`src/rtl/clock_step_ctrl_pkg.sv`:
```
// -----------------------------------------------------------------------------
// clock_step_ctrl_pkg
// Shared definitions for the CPU clock-step controller: FSM state encoding
// and the default synchroniser depth for the divided-clock input.
// -----------------------------------------------------------------------------
package clock_step_ctrl_pkg;

   // Default number of synchroniser flops ahead of the edge detector.
   localparam int unsigned SYNC_STAGES_DEF = 2;

   // Width of the FSM state register.
   localparam int unsigned STATE_W = 2;

   // Run/halt/single-step controller states.
   typedef enum logic [STATE_W-1:0] {
      ST_HALT = 2'b00,
      ST_RUN  = 2'b01,
      ST_STEP = 2'b10
   } state_e;

endpackage : clock_step_ctrl_pkg

```
`src/rtl/sync_edge_det.sv`:
```
// -----------------------------------------------------------------------------
// sync_edge_det
// Multi-flop synchroniser followed by a delay flop and a rising-edge detector.
// The input is treated as asynchronous data.
//
// Ports:
//   clk   in  system clock
//   res   in  synchronous active-high reset, clears all flops
//   d     in  asynchronous input level
//   q     out synchronised level (last synchroniser stage)
//   rise  out one-cycle pulse when q goes 0->1 (q & ~delayed q)
// -----------------------------------------------------------------------------
module sync_edge_det #(
   parameter int unsigned STAGES = 2
) (
   input  logic clk,
   input  logic res,
   input  logic d,
   output logic q,
   output logic rise
);

   logic [STAGES-1:0] sync;
   logic              dly;

   // Synchroniser chain plus one delay flop for edge detection.
   always_ff @(posedge clk) begin
      if (res) begin
         sync <= '0;
         dly  <= 1'b0;
      end else begin
         sync <= {sync[STAGES-2:0], d};
         dly  <= sync[STAGES-1];
      end
   end

   assign q    = sync[STAGES-1];
   assign rise = sync[STAGES-1] & ~dly;

endmodule : sync_edge_det

```
`src/rtl/clock_step_ctrl.sv`:
```
// -----------------------------------------------------------------------------
// clock_step_ctrl
// Consumer side of the CPU clock divider. Synchronises the divided clock,
// turns each rising edge into a one-cycle CPU clock enable gated by a
// run/halt/single-step FSM, and measures the divided period in clk cycles.
//
// Ports:
//   clk           in  system clock
//   res           in  synchronous active-high reset
//   tick_in       in  divided clock, asynchronous, treated as data
//   bypass        in  static; 1 = every clk cycle is a tick
//   run           in  level; 1 = free-run, 0 = halt
//   step          in  level; each 0->1 requests one CPU step
//   cpu_en        out one-cycle CPU clock enable
//   running       out 1 while the FSM is in RUN
//   step_done     out one-cycle pulse with the cpu_en of a single step
//   period        out last measured tick period in clk cycles, saturating
//   period_valid  out period holds a real measurement
// -----------------------------------------------------------------------------
module clock_step_ctrl
   import clock_step_ctrl_pkg::*;
#(
   parameter int unsigned SYNC_STAGES = SYNC_STAGES_DEF,
   parameter int unsigned PERIOD_W    = 16
) (
   input  logic                clk,
   input  logic                res,
   input  logic                tick_in,
   input  logic                bypass,
   input  logic                run,
   input  logic                step,
   output logic                cpu_en,
   output logic                running,
   output logic                step_done,
   output logic [PERIOD_W-1:0] period,
   output logic                period_valid
);

   localparam logic [PERIOD_W-1:0] COUNT_MAX = '1;

   state_e              state;
   logic                tick_level_unused;
   logic                sync_rise;
   logic                rise;
   logic                step_q;
   logic                step_rise;
   logic [PERIOD_W-1:0] count;
   logic                seen;

   // Synchronise and edge-detect the divided clock.
   sync_edge_det #(
      .STAGES (SYNC_STAGES)
   ) u_tick_sync (
      .clk  (clk),
      .res  (res),
      .d    (tick_in),
      .q    (tick_level_unused),
      .rise (sync_rise)
   );

   // In bypass mode every cycle is a tick; the period counter still uses sync_rise.
   assign rise      = bypass | sync_rise;
   assign step_rise = step & ~step_q;

   // Run/halt/single-step controller with registered outputs.
   always_ff @(posedge clk) begin
      if (res) begin
         state     <= ST_HALT;
         cpu_en    <= 1'b0;
         running   <= 1'b0;
         step_done <= 1'b0;
         step_q    <= 1'b0;
      end else begin
         step_q    <= step;
         cpu_en    <= 1'b0;
         step_done <= 1'b0;
         unique case (state)
            ST_HALT: begin
               // run has priority; a coincident step request is discarded
               if (run) begin
                  state   <= ST_RUN;
                  running <= 1'b1;
               end else if (step_rise) begin
                  state <= ST_STEP;
               end
            end
            ST_RUN: begin
               // a tick in the cycle run drops is still delivered
               cpu_en <= rise;
               if (!run) begin
                  state   <= ST_HALT;
                  running <= 1'b0;
               end
            end
            ST_STEP: begin
               if (rise) begin
                  cpu_en    <= 1'b1;
                  step_done <= 1'b1;
                  state     <= ST_HALT;
               end
            end
            default: begin
               state   <= ST_HALT;
               running <= 1'b0;
            end
         endcase
      end
   end

   // Period measurement on the synchronised tick; the first edge only arms it.
   always_ff @(posedge clk) begin
      if (res) begin
         count        <= '0;
         seen         <= 1'b0;
         period       <= '0;
         period_valid <= 1'b0;
      end else if (sync_rise) begin
         count <= PERIOD_W'(1);
         if (seen) begin
            period       <= count;
            period_valid <= 1'b1;
         end else begin
            seen <= 1'b1;
         end
      end else if (count != COUNT_MAX) begin
         count <= count + PERIOD_W'(1);
      end
   end

endmodule : clock_step_ctrl

```
`config.mk`:
```
export PLATFORM = ihp-sg13g2
export DESIGN_NAME = clock_step_ctrl
export DESIGN_NICKNAME = d
export VERILOG_FILES = /design/src/rtl/clock_step_ctrl_pkg.sv /design/src/rtl/sync_edge_det.sv /design/src/rtl/clock_step_ctrl.sv
export SDC_FILE = /design/constraint.sdc
export NUM_CORES = 1
export LEC_CHECK = 0
export BUFFER_PORTS_ARGS = -buffer_cell sg13g2_buf_2
export CAP_MARGIN = 20
export CORE_UTILIZATION = 42
export CTS_CLUSTER_SIZE = 6
export DETAILED_ROUTE_END_ITERATION = 10
export GPL_TIMING_DRIVEN = 0
export PLACE_DENSITY_LB_ADDON = 0.1
export RECOVER_POWER = 25
export SYNTH_ARGS = -nofsm -noshare
export SYNTH_HDL_FRONTEND = slang
export SYNTH_SLANG_ARGS = --single-unit
```
`constraint.sdc`:
```
create_clock -name clk -period 3 [get_ports clk]
set_input_delay 0.3 -clock clk [delete_from_list [all_inputs] [get_ports clk]]
set_output_delay 0.3 -clock clk [all_outputs]
set_load 0.1 [all_outputs]
```
-- Yosys cells after proc, flatten, opt, wreduce, memory -nomap -nowiden
Cells that the tools add are included.
- bitwise gates (word level): 6
- eq/ne operators: 7
- reductions and logical operators: 7
- $add $sub $neg: 1
- multiplexer cells: 12
- operator list (cell ; number):
    16-bit by 1-bit adder with 16-bit output, second input constant ; 1
    16-bit inequality test, second input constant ; 1
    2-bit two-way mux ; 4
    2-bit inequality test, second input constant ; 3
    2-bit case mux with 3 select lines ; 1
    3-bit AND reduction ; 2
    1-bit two-way mux ; 5
    2-bit OR reduction ; 2
    3-bit inequality test, second input constant ; 1
    1-bit NOT ; 3
    1-bit case mux with 3 select lines ; 1
    1-bit bitwise AND ; 2
    2-bit by 1-bit == test with 1-bit output, second input constant ; 1
    2-bit == test, second input constant ; 1
    2-bit zero test ; 1
    1-bit case mux with 2 select lines ; 1
    2-bit AND reduction ; 1
    2-bit nonzero test ; 1
    1-bit bitwise OR ; 1
- logic and storage cells: 45
- output and inout bits: 20
- bits in registers: 43

-- Logic depth before layout (Yosys ltp)
- depth in word-level cells: 5
- mapped depth: 6
- depth with buffers taken out: 4

-- By module
Synthesis repeated with hierarchy kept, for this count alone.
- cells, all modules: 199
- area total of the unflattened synthesis: 3490.9 um2
- modules (own cells, without submodules) (module ; cells an instance ; instances ; area an instance (um2) ; seq. area each (um2)):
    clock_step_ctrl ; 191 ; 1 ; 3293.1 ; 1959.6
    sync_edge_det ; 8 ; 1 ; 197.8 ; 147.0

-- Least setup slack after synthesis
Ideal clock, no wire load.
- kind: register to register
- start point: register count[0]
- end point: register count[10]
- library setup time: 0.127 ns
- data required time: 2.873 ns
- arrival time: 0.923 ns
- cell stages (with the launch flop): 6
- slack: 1.950 ns
- period minus slack after synthesis: 1.050 ns
- cell sequence: dfrbpq_1 nand3_1 or4_2 buf_4 or3_1 a21oi_1
- longest elaborated chain between the ends: 1
- ends and longest elaborated chain (element ; RTL line ; RTL):
    from (decl) ; clock_step_ctrl.sv:47 ; logic [PERIOD_W-1:0] count;
    from (signal assigned) ; clock_step_ctrl.sv:126 ; count <= count + PERIOD_W'(1);
    16-bit by 1-bit adder with 16-bit output or 16-bit inequality test (tied branches) ; clock_step_ctrl.sv:126, clock_step_ctrl.sv:125 ;
Parallel ways exist; a longest one is shown, timed or not.
A chain may end at the register's enable or synchronous reset.

-- Final worst setup path
- start point: register u_tick_sync.sync[1]
- end point: register period[12]
- longest elaborated chain between the ends: 2
- ends and longest elaborated chain (element ; RTL line ; RTL):
    from (decl) ; sync_edge_det.sv:23 ; logic [STAGES-1:0] sync;
    from (signal assigned) ; sync_edge_det.sv:32 ; sync <= {sync[STAGES-2:0], d};
    1-bit bitwise AND ; sync_edge_det.sv:38 ; assign rise = sync[STAGES-1] & ~dly;
    2-bit AND reduction (no line) ; -- ;
    to (signal assigned) ; clock_step_ctrl.sv:120 ; period <= count;
    to (decl) ; clock_step_ctrl.sv:35 ; output logic [PERIOD_W-1:0] period,
Every way passes these cells.

==> reports/results.ini <==
[status]
status = finished, final reports clean

[critical_path]
cpMostUsedCell = buf_1
path_buf_inv = 3
crit_cells = 7
critPathSlowestCell = nor2b_1
crit_chain = nor2b_1, and2_1, buf_1, buf_2, buf_1, nand2_1, a21oi_1
critPathLaunchType = register
worst_path_largest_cell_delay_ns = 0.26
reg2regPathDepth = 7
required_ns = 3.11
path_max_fanout = 8
worstSetupPathType = reg -> reg
cp.arrival_ns = 1.41
worst_setup_path_end_kind = register
cp_top_family = simple AND/OR/NAND/NOR gates

[cts]
cts_buffers = 9
cts_tree = done
cts_sinks = 43
hold_buffers = 0
h-tree-depth = 3
cts-root-buf = buf_4
cts_buffer_depth = 2
insertion_delay_ns = 0.23
ctsResizeCount = 0
path_clk_slew_ns = 0.05
cts_setup_buffers = 0

[sta]
fmax_mhz = 767
layout_setup_ws_ns = 1.70
rsz0062_at_grt = no
setup_viol = 0
tightestPinTransition_ns = 0.419
setup_tns_ns = 0
fin_skew_ns = 0.00561
relSlewSlack_pct = 83.3
drv_fanout = 0
finalHoldViolCount = 0
fin_crit_sh_pct = 43.5
period_minus_slack_ns = 1.30
slew_viol_final = 0

[route]
vias = 1482
vias_per_cell = 5.22
drc = 0
wl_um = 5510
drt_pass1_iterations = 4
post_drt_wl_per_cell_um = 19.4
first_iter_violations = 34
ant_nets = 0

[layout]
nets = 287
syn_to_final_growth_pct = 20.6
drive_gt1_share_pct = 11.3
layout_common_cells = dfrbpq_1 (43), tiehi (43), nand2_1 (39)
fillers = 463
n_antenna_cell = 0
regArea_um2 = 2110
multi_input_area_um2 = 1260

[min_path]
hp-class = in -> reg
whs_path_depth = 2

[grt]
first_global_vias = 1531
grt_antenna_before_repair = 0
grt_max_degree = 9
grt_pass1_wl_um = 9230
grt.total_usage_pct = 5.33
overflow = 0

[synth]
yosys_warnings = 1
ys_ff_latch = 43
avgSynthCellArea_um2 = 17.7
synth_cell_type_count = 28
syn_inst = 197
netlist_area_um2 = 3480
synth-seq-area-share_pct = 60.5

[placed_design]
dpl.hpwl_um = 4290
port_buffers = 25
place_congestion = 0.459
post-place-ws_ns = 1.78

[power]
vdd_ir_drop_max_v = 0.00142
power_density_nw_per_um2 = 253
total_power_w = 0.00106
leakagePower_nw = 242

[die]
die_height_um = 126
fp.coreArea_um2 = 7890
io_pins = 26
start_util_pct = 44.2
num_tap_cells = 0
die_area_um2 = 15900
rows = 23
dieWidth_um = 126

[flow_run]
max_cap_viol_count = 0

## cells by family after synthesis
logic type             Yosys count  synth area share, %
XOR/XNOR                         1                0.417
multiplexers                     1                0.521
other                            1                0.208
buffers and inverters           16                 3.18
AO/OA/AOI/OAI                   44                 11.8
flip-flops                      43                 60.5
AND/OR/NAND/NOR                 91                 23.4
## per-layer routing
metal	track usage (%)	wire length, µm	up-vias
Metal1	-	-	843
Metal2	13.9	3120	619
Metal3	8.16	2320	20
Metal4	0	74	0
Metal5	0	0	-
## cell type report
type / instances / area share, %
clock buffer: 9 / 3.11
buffer: 8 / 1.60
timing repair buffer: 31 / 6.13
multi-input combinational: 137 / 29.9
clock inverter: 5 / 0.648
inverter: 8 / 1.04
sequential: 43 / 50.2
tie: 43 / 7.43
## registers in the layout (all words and copies together) (netlist names), 2 cells and up
name              count
period               16
u_tick_sync.sync      2
state                 2
count                16
## power breakdown
part	total [W]	internal (W)	switching, W
logic	0.0000373	0.0000100	0.0000273
clock network	0.000239	0.000115	0.000124
registers	0.000788	0.000784	0.00000446
## path summary, 6_finish.rpt
kind	startpoint	slack [ns]	to
max	u_tick_sync.sync[1]$_SDFF_PP0_	1.70	period[12]$_SDFFE_PP0P_
min	tick_in	0.22	u_tick_sync.sync[0]$_SDFF_PP0_
max reg2reg	u_tick_sync.sync[1]$_SDFF_PP0_	1.70	period[12]$_SDFFE_PP0P_
min reg2reg	u_tick_sync.sync[0]$_SDFF_PP0_	0.27	u_tick_sync.sync[1]$_SDFF_PP0_
## cells in the mapped netlist
cell	count	area, µm²
dfrbpq_1	43	2110
nand2_1	39	283
a21oi_1	31	281
nor2_1	11	79.8
o21ai_1	11	99.8
inv_1	8	43.5
nor2b_1	7	63.5
buf_1	6	43.5
and2_1	5	45.4
nand3_1	4	36.3
nand4_1	4	43.5
nor3_1	4	36.3
and3_1	3	38.1
and4_1	3	43.5
nor4_1	3	32.7
a221oi_1	2	29.0
nand3b_1	2	25.4
buf_2	1	9.07
buf_4	1	14.5
mux2_1	1	18.1
nor2b_2	1	12.7
nor3_2	1	16.3
nor4_2	1	21.8
or2_1	1	9.07
or3_1	1	12.7
or4_2	1	16.3
tiehi	1	7.26
xnor2_1	1	14.5
## per-stage QoR
| step | util, % | instance area [µm²] | hold WS [ns] | std cells |
|---|---|---|---|---|
| 6_report | 53.3 | 4200 | 0.219 | 284 |
| 5_1_grt | 53.3 | 4200 | 0.194 | 284 |
| 4_1_cts | 53.5 | 4220 | 0.213 | 284 |
| 3_5_place_dp | 51.5 | 4060 | 0.262 | 270 |
| 3_3_place_gp | 50.9 | 4020 | 0.248 | 264 |
| 2_1_floorplan | - | 3790 | 0.246 | 239 |
Note: power is estimated with default switching activity, not from simulation.
